**src/rtl/elev_pkg.sv**
```systemverilog
// Shared elevator definitions: button debouncer state encoding and the
// floor-index width helper also used by the motion FSM.
package elev_pkg;

  typedef enum logic [1:0] {
    STABLE_LO = 2'd0,
    CNT_HI    = 2'd1,
    STABLE_HI = 2'd2,
    CNT_LO    = 2'd3
  } db_state_e;

  function automatic int floor_w(input int floors);
    return (floors > 1) ? $clog2(floors) : 1;
  endfunction

endpackage

```
**src/rtl/btn_debounce.sv**
```systemverilog
// Single-button debouncer: a level change is accepted only after DEBOUNCE_CYCLES
// consecutive samples at the new level; a 1-cycle press pulse marks low->high.
//
// state     | meaning
// STABLE_LO | accepted level 0, raw agrees
// CNT_HI    | accepted level 0, counting consecutive raw=1 samples
// STABLE_HI | accepted level 1, raw agrees
// CNT_LO    | accepted level 1, counting consecutive raw=0 samples
module btn_debounce
  import elev_pkg::*;
#(
  parameter int DEBOUNCE_CYCLES = 4
) (
  input  logic clk,
  input  logic reset,
  input  logic raw,
  output logic level,
  output logic press_pulse
);

  localparam int CNT_W = $clog2(DEBOUNCE_CYCLES + 1);
  localparam logic [CNT_W-1:0] CNT_LOAD = CNT_W'(DEBOUNCE_CYCLES - 1);
  localparam logic [CNT_W-1:0] CNT_TC   = CNT_W'(1);

  db_state_e        state_q, state_d;
  logic [CNT_W-1:0] cnt_q, cnt_d;
  logic             level_q, level_d;
  logic             pulse_q, pulse_d;

  // Down-counter holds the samples still needed; the first sample is taken on entry.
  always_comb begin
    state_d = state_q;
    cnt_d   = cnt_q;
    level_d = level_q;
    pulse_d = 1'b0;
    case (state_q)
      STABLE_LO: if (raw) begin
        if (DEBOUNCE_CYCLES == 1) begin
          state_d = STABLE_HI;
          level_d = 1'b1;
          pulse_d = 1'b1;
        end else begin
          state_d = CNT_HI;
          cnt_d   = CNT_LOAD;
        end
      end
      CNT_HI: begin
        if (!raw) begin
          state_d = STABLE_LO;
          cnt_d   = '0;
        end else if (cnt_q == CNT_TC) begin
          state_d = STABLE_HI;
          cnt_d   = '0;
          level_d = 1'b1;
          pulse_d = 1'b1;
        end else begin
          cnt_d = cnt_q - 1'b1;
        end
      end
      STABLE_HI: if (!raw) begin
        if (DEBOUNCE_CYCLES == 1) begin
          state_d = STABLE_LO;
          level_d = 1'b0;
        end else begin
          state_d = CNT_LO;
          cnt_d   = CNT_LOAD;
        end
      end
      CNT_LO: begin
        if (raw) begin
          state_d = STABLE_HI;
          cnt_d   = '0;
        end else if (cnt_q == CNT_TC) begin
          state_d = STABLE_LO;
          cnt_d   = '0;
          level_d = 1'b0;
        end else begin
          cnt_d = cnt_q - 1'b1;
        end
      end
      default: begin
        state_d = STABLE_LO;
        cnt_d   = '0;
        level_d = 1'b0;
      end
    endcase
  end

  always_ff @(posedge clk or negedge reset) begin
    if (!reset) begin
      state_q <= STABLE_LO;
      cnt_q   <= '0;
      level_q <= 1'b0;
      pulse_q <= 1'b0;
    end else begin
      state_q <= state_d;
      cnt_q   <= cnt_d;
      level_q <= level_d;
      pulse_q <= pulse_d;
    end
  end

  assign level       = level_q;
  assign press_pulse = pulse_q;

endmodule

```
**src/rtl/call_request_bank.sv**
```systemverilog
// Floor-call register: debounced cabin/hall buttons latched as pending calls until
// the controller clears them, with above/below/here summaries for direction choice.
module call_request_bank
  import elev_pkg::*;
#(
  parameter int  FLOORS          = 8,
  parameter int  DEBOUNCE_CYCLES = 4,
  parameter int  CANCEL_EN       = 1,
  localparam int FLOOR_W         = floor_w(FLOORS)
) (
  input  logic               clk,
  input  logic               reset,
  input  logic [FLOORS-1:0]  btn_in,
  input  logic [FLOORS-2:0]  btn_up_out,
  input  logic [FLOORS-1:1]  btn_down_out,
  input  logic [FLOORS-1:0]  inactivate_in_levels,
  input  logic [FLOORS-2:0]  inactivate_out_up_levels,
  input  logic [FLOORS-1:1]  inactivate_out_down_levels,
  input  logic [FLOOR_W-1:0] current_floor,
  output logic [FLOORS-1:0]  active_in_levels,
  output logic [FLOORS-2:0]  active_out_up_levels,
  output logic [FLOORS-1:1]  active_out_down_levels,
  output logic               req_above,
  output logic               req_below,
  output logic               req_here,
  output logic               new_request
);

  logic [FLOORS-1:0] cab_press, cab_level_unused;
  logic [FLOORS-2:0] up_press,  up_level_unused;
  logic [FLOORS-1:1] dn_press,  dn_level_unused;

  for (genvar i = 0; i < FLOORS; i++) begin : g_cab
    btn_debounce #(.DEBOUNCE_CYCLES(DEBOUNCE_CYCLES)) u_db (
      .clk(clk), .reset(reset), .raw(btn_in[i]),
      .level(cab_level_unused[i]), .press_pulse(cab_press[i]));
  end
  for (genvar i = 0; i < FLOORS - 1; i++) begin : g_up
    btn_debounce #(.DEBOUNCE_CYCLES(DEBOUNCE_CYCLES)) u_db (
      .clk(clk), .reset(reset), .raw(btn_up_out[i]),
      .level(up_level_unused[i]), .press_pulse(up_press[i]));
  end
  for (genvar i = 1; i < FLOORS; i++) begin : g_dn
    btn_debounce #(.DEBOUNCE_CYCLES(DEBOUNCE_CYCLES)) u_db (
      .clk(clk), .reset(reset), .raw(btn_down_out[i]),
      .level(dn_level_unused[i]), .press_pulse(dn_press[i]));
  end

  logic [FLOORS-1:0] active_in_q, active_in_d;
  logic [FLOORS-2:0] active_up_q, active_up_d;
  logic [FLOORS-1:1] active_dn_q, active_dn_d;
  logic              new_request_q, new_request_d;

  // Controller clear takes priority over a press landing in the same cycle.
  always_comb begin
    active_in_d = active_in_q;
    active_up_d = active_up_q;
    active_dn_d = active_dn_q;
    for (int i = 0; i < FLOORS; i++) begin
      if (inactivate_in_levels[i])
        active_in_d[i] = 1'b0;
      else if (cab_press[i])
        active_in_d[i] = (CANCEL_EN != 0) ? ~active_in_q[i] : 1'b1;
    end
    for (int i = 0; i < FLOORS - 1; i++) begin
      if (inactivate_out_up_levels[i])
        active_up_d[i] = 1'b0;
      else if (up_press[i])
        active_up_d[i] = 1'b1;
    end
    for (int i = 1; i < FLOORS; i++) begin
      if (inactivate_out_down_levels[i])
        active_dn_d[i] = 1'b0;
      else if (dn_press[i])
        active_dn_d[i] = 1'b1;
    end
    new_request_d = (|(active_in_d & ~active_in_q)) |
                    (|(active_up_d & ~active_up_q)) |
                    (|(active_dn_d & ~active_dn_q));
  end

  always_ff @(posedge clk or negedge reset) begin
    if (!reset) begin
      active_in_q   <= '0;
      active_up_q   <= '0;
      active_dn_q   <= '0;
      new_request_q <= 1'b0;
    end else begin
      active_in_q   <= active_in_d;
      active_up_q   <= active_up_d;
      active_dn_q   <= active_dn_d;
      new_request_q <= new_request_d;
    end
  end

  // Missing hall buttons (up at the top floor, down at the bottom) read as 0.
  logic [FLOORS-1:0] any_call;
  assign any_call = active_in_q | {1'b0, active_up_q} | {active_dn_q, 1'b0};

  always_comb begin
    req_above = 1'b0;
    req_below = 1'b0;
    req_here  = 1'b0;
    for (int i = 0; i < FLOORS; i++) begin
      if (i > int'(current_floor))  req_above = req_above | any_call[i];
      if (i < int'(current_floor))  req_below = req_below | any_call[i];
      if (i == int'(current_floor)) req_here  = any_call[i];
    end
  end

  assign active_in_levels       = active_in_q;
  assign active_out_up_levels   = active_up_q;
  assign active_out_down_levels = active_dn_q;
  assign new_request            = new_request_q;

endmodule

```
**config.mk**
```make
export PLATFORM = ihp-sg13g2
export DESIGN_NAME = call_request_bank
export DESIGN_NICKNAME = d
export VERILOG_FILES = /design/src/rtl/elev_pkg.sv /design/src/rtl/btn_debounce.sv /design/src/rtl/call_request_bank.sv
export SDC_FILE = /design/constraint.sdc
export NUM_CORES = 1
export LEC_CHECK = 0
export BUFFER_PORTS_ARGS = -buffer_cell sg13g2_buf_2
export CORE_ASPECT_RATIO = 1.1
export CORE_MARGIN = 25
export CORE_UTILIZATION = 34
export DETAILED_ROUTE_END_ITERATION = 6
export PLACE_DENSITY = 0.52
export RECOVER_POWER = 25
export SYNTH_ARGS = -nofsm -noshare
export SYNTH_HDL_FRONTEND = slang
export SYNTH_SLANG_ARGS = --single-unit
```
**constraint.sdc**
```tcl
create_clock -name clk -period 0.95 [get_ports clk]
set_input_delay 0.0475 -clock clk [delete_from_list [all_inputs] [get_ports clk]]
set_output_delay 0.0475 -clock clk [all_outputs]
set_load 0.01 [all_outputs]
```
==> run summary, run 1 <==
- finished, violations left — result of the run
- max-fanout violations, negative setup slack — violated checks
- 17.81% — proportion of layout cells with a drive suffix above 1
- 5493 — via total after detailed routing
- 43.94% — share of the core filled with cells
- 36730 um2 — Std-Cell Core Area
- 0 — number of hold violations in the final report
- 0.007296 ns — Worst Setup Slack post-DPL
- 3 — number of buffers between clock root and the deepest sink
- -0.3261 ns — setup slack after layout
- 811 — cell total after placement
- 8 — Final setup viols
- 53 — std cell rows
- 1 — Synth Warn #
- 89.64% — relative slew slack
- Metal2 — GR peak layer
- 736 — total nets after synthesis
- 12690 um2 — Post-Syn Area
- 0.5118 — last weighted congestion value of the routability-driven placer
- 5.639% — total track usage
- in -> reg — worst hold path class
- 0.2597 ns — Tightest Pin Transition
- 2135 — number of filler instances in the final layout
- 252.6 um — y dimension of the die
- 1.410 uW — P_leak
- 74 — number of port buffers
- nor3_2, buf_1, o21ai_1, a22oi_1, o21ai_1, buf_2 — sequence of cells on the critical path
- 24700 um — aggregate routed wire length
- 0 — post-detailed-route count of antenna-violating nets
- 234.2 um — Die Width
- 18.47 um2 — Synth Area per Inst
- flop — startpoint types
- 151 x sg13g2_dfrbpq_1, 86 x sg13g2_buf_2, 75 x sg13g2_nor2_1 — most frequent cells in the layout
- 134.3% — share of the clock period used by the worst path after layout
- 0 — residual DRC count
- 14.87% — Metal2 capacity usage during global routing
- 19000 um — Detail Placement HPWL
- 915 — post-layout instance count excluding filler cells
- 0.37 ns — clock latency on the worst-skew pair
- 0 — n_taps
- 0.3706% — Metal4 Use GR
- 0.007124 ns — post-route clock skew
- 0 — ant diodes
- sg13g2_dfrbpq_1 — CP max stage cell
- 38450 um — global-route wire length before repair
- 10.69 mV — Worst VDD drop
- 75 — Boundary Pins
- 0.03 ns — Worst-path clk slew
- 8.047% — Metal3 Usage GRT
- 49 — Inserted Clock Buffers
- 6.003 — via density per instance
- 59.85% — post-synthesis sequential area ratio
- sg13g2_dfrbpq_1 — most common cell after layout, fill and taps aside
- 0.21 ns — stage delay of the slowest cell on the critical path
- output port — CP endpoint kind
- sg13g2_o21ai_1 — most used cell along the critical path
- 1 — pins over their fanout limit
- 5667 — via count of the first global-routing pass
- 27.00 um — Routed wire per std cell
- 4 — number of optimization iterations in the first detailed-route pass
- 0 — max-cap viol count
- 27.21% — Synth-to-Final Area Change
- built — clock tree from TritonCTS
- 4 — largest driver fanout on the critical path
- 0 — antenna violations before repair
- 0.90 ns — Worst Path Required
- 13780 um2 — area of placed instances
- 687 — post-synthesis instance total
- sg13g2_buf_8 — clock tree root driver cell
- 155 — FF+latch count, synth
- 0 — count of pins over their slew limit
- 16140 um2 — post-route cell area
- 5 — count of H-tree levels built during CTS
- 1.276 ns — minimum clock period
- 1.23 ns — arrival time worst endpoint
- reg -> out — path type of the worst setup path
- 0.7836 GHz — maximum clock rate
- 0 — total gr overflow
- 17 — pin count of the biggest net entering global routing
- yes — RSZ-0062 raised after global routing
- 34.54% — starting density of the core
- 26930 uW — overall power
- 59160 um2 — area of the die
- 155 — CTS Sinks
- 961 — final net count
- 1669 nW/um2 — total power density per cell area
- 29 — post-synthesis cell type count
- 286 — number of DRC markers after the initial detailed-route iteration
==> cells in the mapped netlist (all sizes together) <==
cell / number / area (um2)
a221oi: 1 / 14.52
o21ai: 53 / 480.8
nand4: 1 / 10.89
mux2: 22 / 399.2
and2: 26 / 235.9
nor4: 5 / 65.32
a22oi: 27 / 292.9
nand2: 50 / 362.9
buf: 3 / 47.17
nand3: 23 / 208.7
nor3: 50 / 489.9
xor2: 44 / 638.7
inv: 42 / 243.1
nor2: 76 / 551.6
or3: 1 / 12.70
xnor2: 8 / 116.1
dfrbpq: 155 / 7593
nor2b: 44 / 399.2
nand2b: 22 / 199.6
or4: 2 / 29.03
or2: 1 / 9.072
a21oi: 31 / 286.7
==> stage by stage <==
stage	hold WS, ns	TNS (ns)
after floorplan	0.1002	0
after global placement	0.1700	0
after detailed placement	0.1716	0
after CTS	0.1400	-1.033
after global routing	0.1217	-3.772
final	0.1599	-1.075
==> worst max-delay path: cells and delay by family (launching register included) <==
kind / cells / cell delay (ns)
compound gates: 3 / 0.36
simple gates: 1 / 0.07
buf+inv: 2 / 0.22
flops: 1 / 0.21
==> power breakdown <==
group	internal, uW	total (uW)	switching (uW)
clock network	5000	7220	2210
logic	2760	5580	2820
registers	12600	14100	1550
total	20400	26900	6580
==> what timing repair did <==
action | in CTS | in global routing
endpoints found under the setup margin | 3 | 8
cloned | 0 | 0
hold buffers | 45 | 0
pin swaps | 3 | 4
hold endpoints to repair | 78 | 0
resized for setup | 8 | 10
setup buffers | 5 | 0
==> sequential cells by signal, indices dropped and copies added, names as in the netlist <==
register,count
g_cab.u_db.press_pulse,8
g_up.u_db.state_q,14
g_cab.u_db.state_q,16
g_dn.u_db.press_pulse,7
new_request,1
g_dn.u_db.cnt_q,21
active_in_levels,8
g_dn.u_db.state_q,14
active_out_down_levels,7
g_up.u_db.press_pulse,7
g_cab.u_db.cnt_q,24
active_out_up_levels,7
g_up.u_db.cnt_q,21
==> per-layer routing <==
metal	wire length, um	vias to the layer above	share of wire, %
Metal3	9718	84	39
Metal4	623	0	2.5
Metal5	0	-	0
Metal1	-	2906	-
Metal2	14360	2503	58
==> kinds of logic after synthesis <==
| group | share of synthesized area [%] |
|---|---|
| flip-flops | 59.85 |
| AO/OA/AOI/OAI | 8.473 |
| XOR/XNOR | 5.949 |
| multiplexers | 3.146 |
| AND/OR/NAND/NOR | 20.29 |
| buffers and inverters | 2.288 |
==> cell type report <==
cell class | instances | area, um2 | area share (%)
clock inverter | 5 | 27.22 | 0.1686
clock buffer | 49 | 1504 | 9.319
timing repair buffer | 177 | 1914 | 11.86
multi-input combinational | 487 | 4852 | 30.06
sequential | 155 | 7601 | 47.09
inverter | 42 | 243.1 | 1.506
==> path summary, 6_finish.rpt <==
path	from	end	slack, ns	depth (start not counted)
setup / recovery	active_out_up_levels[5]	req_above	-0.33	6
hold reg to reg	g_dn[4].u_db.press_pulse	active_out_down_levels[4]	0.29	2
max in group asynchronous	reset	g_up[0].u_db.press_pulse	-0.03	5
hold / removal	inactivate_out_up_levels[1]	active_out_up_levels[1]	0.16	3
min in group asynchronous	reset	g_dn[7].u_db.press_pulse	0.41	2
setup reg to reg	active_in_levels[2]	new_request	0.07	5
Power figures use the tool's default switching activity.
==> run 2, diff against run 1 <==
--- a/config.mk
+++ b/config.mk
@@ -5,6 +5,7 @@
 export SDC_FILE = /design/constraint.sdc
 export NUM_CORES = 1
 export LEC_CHECK = 0
+export ABC_AREA = 1
 export BUFFER_PORTS_ARGS = -buffer_cell sg13g2_buf_2
 export CORE_ASPECT_RATIO = 1.1
 export CORE_MARGIN = 25
==> run summary, run 2 <==
- 59.17% — post-synthesis sequential area ratio, -0.68 points
- 1.400 uW — P_leak, -0.68%
- 26280 uW — overall power, -2.4%
- 34.66% — starting density of the core, +0.12 points
- 2240 — number of filler instances in the final layout, +4.9%
- 150 x sg13g2_inv_1, 150 x sg13g2_dfrbpq_1, 85 x sg13g2_o21ai_1 — most frequent cells in the layout
- g_cab.u_db.cnt_q (24), g_dn.u_db.cnt_q (21), g_up.u_db.cnt_q (21) — registers with the most flip-flops
- 0.06 ns — internal reg-to-reg setup slack, about the same
- 134.6% — share of the clock period used by the worst path after layout, +0.26 points
- 27.00% — Synth-to-Final Area Change
- g_dn[2].u_db.state_q[1] — Reg2Reg Launch Point
- flop — startpoint types
- sg13g2_dfrbpq_1 — Main synth FF type
- 74 — number of port buffers, unchanged
- g_cab.u_db.cnt_q — largest reg by FF count
- 0 — n_taps, unchanged
- 0.1502 ns — hold slack, -0.009715 ns
- 14.62 mV — Worst VDD drop, +37%
- 1612 nW/um2 — total power density per cell area, -3.4%
- 5 — count of H-tree levels built during CTS, unchanged
- reg -> out — path type of the worst setup path
- 16.18% — proportion of layout cells with a drive suffix above 1, -1.6 points
- 53 — std cell rows, unchanged
- 3 — number of buffers between clock root and the deepest sink, unchanged
- 0.7821 GHz — maximum clock rate, -0.19%
- 3 — Final setup viols, -5
- 831 — total nets after synthesis, +13%
- 24 — number of flip-flops in the largest register, unchanged
- 1.23 ns — arrival time worst endpoint, about the same
- 0 — max-cap viol count, unchanged
- 0 — total gr overflow, unchanged
- simple AND/OR/NAND/NOR gates — largest family of logic cells by synthesized area
- 5.655% — post-synthesis xor/xnor area fraction, -0.29 points
- 0% — multiplexer share of the synthesized area, -3.1 points
- 1 — pins over their fanout limit, unchanged
- 5.373% — total track usage, -0.27 points
- sg13g2_buf_8 — clock tree root driver cell
- 17.01% — simple logic cell fraction of the synthesized area, -3.3 points
- 0.03 ns — Worst-path clk slew, about the same
- max-fanout violations, negative setup slack — violated checks
- g_dn[2].u_db.cnt_q[2] — reg2reg end
- 0.5034 — last weighted congestion value of the routability-driven placer, -1.6%
- 0 — ant diodes, unchanged
- 3 — largest driver fanout on the critical path, -1
- 155 — FF+latch count, synth, unchanged
- 17 — pin count of the biggest net entering global routing, unchanged
- 155 — CTS Sinks, unchanged
- 14050 um2 — area of placed instances, +2.0%
- 253.8 um — y dimension of the die, +0.46%
- 5590 — via total after detailed routing, +1.8%
- sg13g2_dfrbpq_1 — Yosys top cell by area
- sg13g2_dfrbpq_1 59%, sg13g2_inv_1 6.3%, sg13g2_o21ai_1 6.0% — cells taking the most area after synthesis
- 59700 um2 — area of the die, +0.91%
- 75 — Boundary Pins, unchanged
- built — clock tree from TritonCTS
- 89.76% — relative slew slack, +0.12 points
- 49 — Inserted Clock Buffers, unchanged
- 23680 um — aggregate routed wire length, -4.2%
- 36880 um — global-route wire length before repair, -4.1%
- 59.17% — area fraction of the dominant cell type after synthesis, -0.68 points
- 0.37 ns — clock latency on the worst-skew pair, about the same
- 44.02% — share of the core filled with cells, +0.084 points
- 22 — post-synthesis cell type count, -24%
- 1072 — final net count, +12%
- 0 — number of hold violations in the final report, unchanged
- 155 x sg13g2_dfrbpq_1, 148 x sg13g2_inv_1, 85 x sg13g2_nand2_1, 85 x sg13g2_nor2_1, 85 x sg13g2_o21ai_1 — most numerous cell types in the synthesized netlist
- 0 — residual DRC count, unchanged
- 5.448 — via density per instance, -9.2%
- 235.2 um — Die Width, +0.45%
- 16.41 um2 — Synth Area per Inst, -11%
- sg13g2_dfrbpq_1 — library cell with the highest instance count after synthesis
- 0 — count of pins over their slew limit, unchanged
- 782 — post-synthesis instance total, +14%
- 0 — antenna violations before repair, unchanged
- -0.3286 ns — setup slack after layout, -0.002434 ns
- 0 — post-detailed-route count of antenna-violating nets, unchanged
- finished, violations left — result of the run
- 0.2568 ns — Tightest Pin Transition, -0.002960 ns
- 10.96% — area fraction in compound gates after synthesis, +2.5 points
- 1 — Synth Warn #, unchanged
- 0.01002 ns — post-route clock skew, +0.002900 ns
- 16300 um2 — post-route cell area, +0.98%
- 23.08 um — Routed wire per std cell, -15%
- output port — CP endpoint kind
- yes — RSZ-0062 raised after global routing
- 1.279 ns — minimum clock period, +0.002434 ns
- in -> async — worst hold path class
- 18250 um — Detail Placement HPWL, -3.9%
- 0.90 ns — Worst Path Required, about the same
- 12830 um2 — Post-Syn Area, +1.1%
- 5867 — via count of the first global-routing pass, +3.5%
- 37020 um2 — Std-Cell Core Area, +0.79%
- 259 — number of DRC markers after the initial detailed-route iteration, -9.4%
- 7 — worst reg-to-reg path cell count, +2
- 4 — number of optimization iterations in the first detailed-route pass, unchanged
## run 2: cell types whose count changed after synthesis, sizes merged, moves of 26 or more
cell | before | now
and2 | 26 | 0
inv | 42 | 158
nand2 | 50 | 85
nor2b | 44 | 5
o21ai | 53 | 85
xnor2 | 8 | 34
xor2 | 44 | 16
## run 2: final cells by class
type,count,area [um2],share of cell area (%)
clock inverter,5,27.22,0.1670
inverter,158,883.6,5.421
multi-input combinational,467,4342,26.64
timing repair buffer,192,1940,11.90
sequential,155,7602,46.64
clock buffer,49,1504,9.229
## run 2: worst max-delay path by stage
stage | startpoint | end
2_1_floorplan | g_dn[2].u_db.state_q[1] | g_dn[2].u_db.cnt_q[2]
3_3_place_gp | active_out_up_levels[2] | req_above
3_5_place_dp | active_out_up_levels[2] | req_here
4_1_cts | active_in_levels[3] | req_here
5_1_grt | active_in_levels[6] | req_here
6_report | active_out_up_levels[3] | req_here
## run 2: cell families after synthesis
kind of cell,count (synthesis)
buf+inv,160
flops,155
compound gates,150
simple gates,267
xor+xnor,50
## run 2: power breakdown
group,internal (uW),switching (uW)
combinational,2450,3000
sequential,12400,1210
clock,5000,2200
total,19900,6410
## run 2: repair_timing
item,in CTS,in global routing
pin swaps,10,6
hold buffers,44,0
setup buffers,7,1
resized for setup,11,6
endpoints found under the setup margin,3,5
endpoints found under the hold margin,113,0
## run 2: per-layer routing
metal   part of all wire [%]  global-route usage (%)  wire length (um)  up-vias
Metal5                 0.059                       0                14        -
Metal4                   1.6                  0.1302               370        2
Metal3                    44                   8.823             10470       51
Metal2                    54                   12.93             12820     2436
Metal1                     -                       -                 -     3101
## run 2: critical path, cell delays in order, from the launching register on
cell	delay (ns)
sg13g2_dfrbpq_2	0.20
sg13g2_nor3_2	0.13
sg13g2_nand3b_1	0.11
sg13g2_nand4_1	0.13
sg13g2_nor2_1	0.08
sg13g2_o21ai_1	0.10
sg13g2_buf_2	0.11
## run 2: through the flow
step	setup WS, ns	instances	TNS (ns)
2_1_floorplan	0.1236	782	0
5_1_grt	-0.4549	1026	-1.315
6_report	-0.3286	1026	-0.9328
3_5_place_dp	0.0001383	921	0
4_1_cts	-0.3815	1026	-1.072
3_3_place_gp	0.02370	919	0
==> run 3, diff against run 2 <==
--- a/config.mk
+++ b/config.mk
@@ -10,7 +10,10 @@
 export CORE_ASPECT_RATIO = 1.1
 export CORE_MARGIN = 25
 export CORE_UTILIZATION = 34
+export CTS_BUF_LIST = sg13g2_buf_4
+export CTS_CLUSTER_SIZE = 8
 export DETAILED_ROUTE_END_ITERATION = 6
+export MAX_ROUTING_LAYER = Metal4
 export PLACE_DENSITY = 0.52
 export RECOVER_POWER = 25
 export SYNTH_ARGS = -nofsm -noshare
==> run summary, run 3 (synthesized netlist as in run 2, its figures left out) <==
- 1.29 ns — arrival time worst endpoint, +0.06 ns
- 155 — CTS Sinks, unchanged
- 223 — number of DRC markers after the initial detailed-route iteration, -14%
- g_cab.u_db.cnt_q — largest reg by FF count
- 5 — count of H-tree levels built during CTS, unchanged
- 10330 um — routed length on Metal3, -1.3%
- 3 — number of buffers between clock root and the deepest sink, unchanged
- 0 — ant diodes, unchanged
- -0.3916 ns — setup slack after layout, -0.06303 ns
- in -> async — worst hold path class
- flop — startpoint types
- 0.1255 ns — hold slack, -0.02462 ns
- 14.06 mV — Worst VDD drop, -3.8%
- 0 — max-cap viol count, unchanged
- sg13g2_dfrbpq_2 — CP max stage cell
- 0.6223 — last weighted congestion value of the routability-driven placer, +24%
- 0 — post-detailed-route count of antenna-violating nets, unchanged
- 42.19% — share of the core filled with cells, -1.8 points
- 5.398 — via density per instance, -0.93%
- 53 — std cell rows, unchanged
- 5903 — via count of the first global-routing pass, +0.61%
- 1079 — final net count, +0.65%
- 0 — residual DRC count, unchanged
- 235.2 um — Die Width, unchanged
- 0.90 ns — Worst Path Required, about the same
- 22.89 um — Routed wire per std cell, -0.83%
- 49 — Inserted Clock Buffers, unchanged
- 5576 — via total after detailed routing, -0.25%
- 0.39 ns — clock latency on the worst-skew pair, +0.02 ns
- sg13g2_buf_4 — clock tree root driver cell
- 0 — n_taps, unchanged
- 74 — number of port buffers, unchanged
- 4 — number of optimization iterations in the first detailed-route pass, unchanged
- 24 — number of flip-flops in the largest register, unchanged
- 23640 um — aggregate routed wire length, -0.15%
- 34.66% — starting density of the core, unchanged
- 0 — total gr overflow, unchanged
- built — clock tree from TritonCTS
- g_cab.u_db.cnt_q (24), g_dn.u_db.cnt_q (21), g_up.u_db.cnt_q (21) — registers with the most flip-flops
- nor3_2, nand3b_1, nand4_1, nor2_1, o21ai_1, buf_2 — sequence of cells on the critical path
- 59700 um2 — area of the die, unchanged
- 151 x sg13g2_inv_1, 149 x sg13g2_dfrbpq_1, 85 x sg13g2_o21ai_1 — most frequent cells in the layout
- 18250 um — Detail Placement HPWL, unchanged
- 0.7454 GHz — maximum clock rate, -4.7%
- 75 — Boundary Pins, unchanged
- 141.2% — share of the clock period used by the worst path after layout, +6.6 points
- 0 — antenna violations before repair, unchanged
- 0 — number of hold violations in the final report, unchanged
- 16.36% — proportion of layout cells with a drive suffix above 1, +0.18 points
- output port — CP endpoint kind
- 1.342 ns — minimum clock period, +0.06303 ns
- 3 — largest driver fanout on the critical path, unchanged
- 89.86% — relative slew slack, +0.10 points
- 36710 um — global-route wire length before repair, -0.45%
- 1033 — post-layout instance count excluding filler cells, +0.68%
- 253.8 um — y dimension of the die, unchanged
- 356 um — Metal4 wire len, -3.8%
- finished, violations left — result of the run
- 1.414 uW — P_leak, +1.0%
- 17 — pin count of the biggest net entering global routing, unchanged
- 0.21 ns — stage delay of the slowest cell on the critical path, about the same
- sg13g2_inv_1 — most common cell after layout, fill and taps aside
- 0.04 ns — Worst-path clk slew, about the same
- 37020 um2 — Std-Cell Core Area, unchanged
- 1447 nW/um2 — total power density per cell area, -10%
- 0.2543 ns — Tightest Pin Transition, -0.002498 ns
- 0 — count of pins over their slew limit, unchanged
- 4 — Final setup viols, +1
- 1 — pins over their fanout limit, unchanged
- 0.005652 ns — post-route clock skew, -0.004372 ns
- 921 — cell total after placement, unchanged
- max-fanout violations, negative setup slack — violated checks
- 21.70% — Synth-to-Final Area Change
- yes — RSZ-0062 raised after global routing
- reg -> out — path type of the worst setup path
- 7.375% — total track usage, +2.0 points
- 12960 um — wire length on Metal2, +1.0%
run 3: changes by cell type in the layout (fill, tap and decap cells not counted), sizes merged:
cell and change:
buf +7
run 3: what timing repair did:
item	CTS	global route
pin swaps	8	8
setup endpoints to repair	3	8
cloned	0	0
gates resized for setup	9	16
hold buffers	44	0
hold endpoints to repair	131	0
setup buffers	6	9
run 3: report_power, final:
group | switching [uW] | total (uW) | internal [uW]
Sequential | 1220 | 13600 | 12400
Clock | 1610 | 3510 | 1900
Combinational | 3000 | 5490 | 2490
Total | 5830 | 22600 | 16800
run 3: routing by layer:
metal   vias to the layer above  part of all wire (%)  track usage [%]
Metal1                     3112                     -                -
Metal2                     2418                    55            12.98
Metal3                       46                    44            8.684
Metal4                        0                   1.5           0.1302
Metal5                        -                     0                -
run 3: metrics by stage:
step / power, uW / TNS [ns] / setup WS (ns) / instance area, um2
6_report: 22590 / -1.408 / -0.3916 / 15620
5_1_grt: 24090 / -1.940 / -0.4981 / 15620
4_1_cts: 22750 / -1.162 / -0.4082 / 15580
3_5_place_dp: 19030 / 0 / 0.0001383 / 14050
3_3_place_gp: 18970 / 0 / 0.02370 / 14040
2_1_floorplan: 17300 / 0 / 0.1236 / 12830
run 3: area by class of cell:
class                           instances  area, um2
Timing Repair Buffer                  199       2032
Sequential cell                       155       7604
Clock buffer                           49      711.2
Multi-Input combinational cell        467       4362
Inverter                              158      881.8
Fill cell                            2305      21400
Clock inverter                          5      27.22
run 3: critical path, delay by kind of cell, from the launching register on:
family	cells	cell delay, ns
buffers and inverters	1	0.11
AOI/OAI and AO/OA	1	0.10
and+or+nand+nor	4	0.49
DFF	1	0.21
run 3: path summary, 6_finish.rpt:
path,from,slack (ns),cells after the start,to
worst max-delay path,active_out_up_levels[3],-0.39,6,req_here
worst min-delay path,reset,0.13,2,g_up[0].u_db.press_pulse
worst max register to register,active_out_up_levels[3],0.05,7,new_request
worst min register to register,g_up[1].u_db.state_q[1],0.27,1,g_up[1].u_db.press_pulse
max in group asynchronous,reset,0.14,4,g_cab[5].u_db.state_q[1]
min in group clk,inactivate_out_up_levels[2],0.15,3,active_out_up_levels[2]
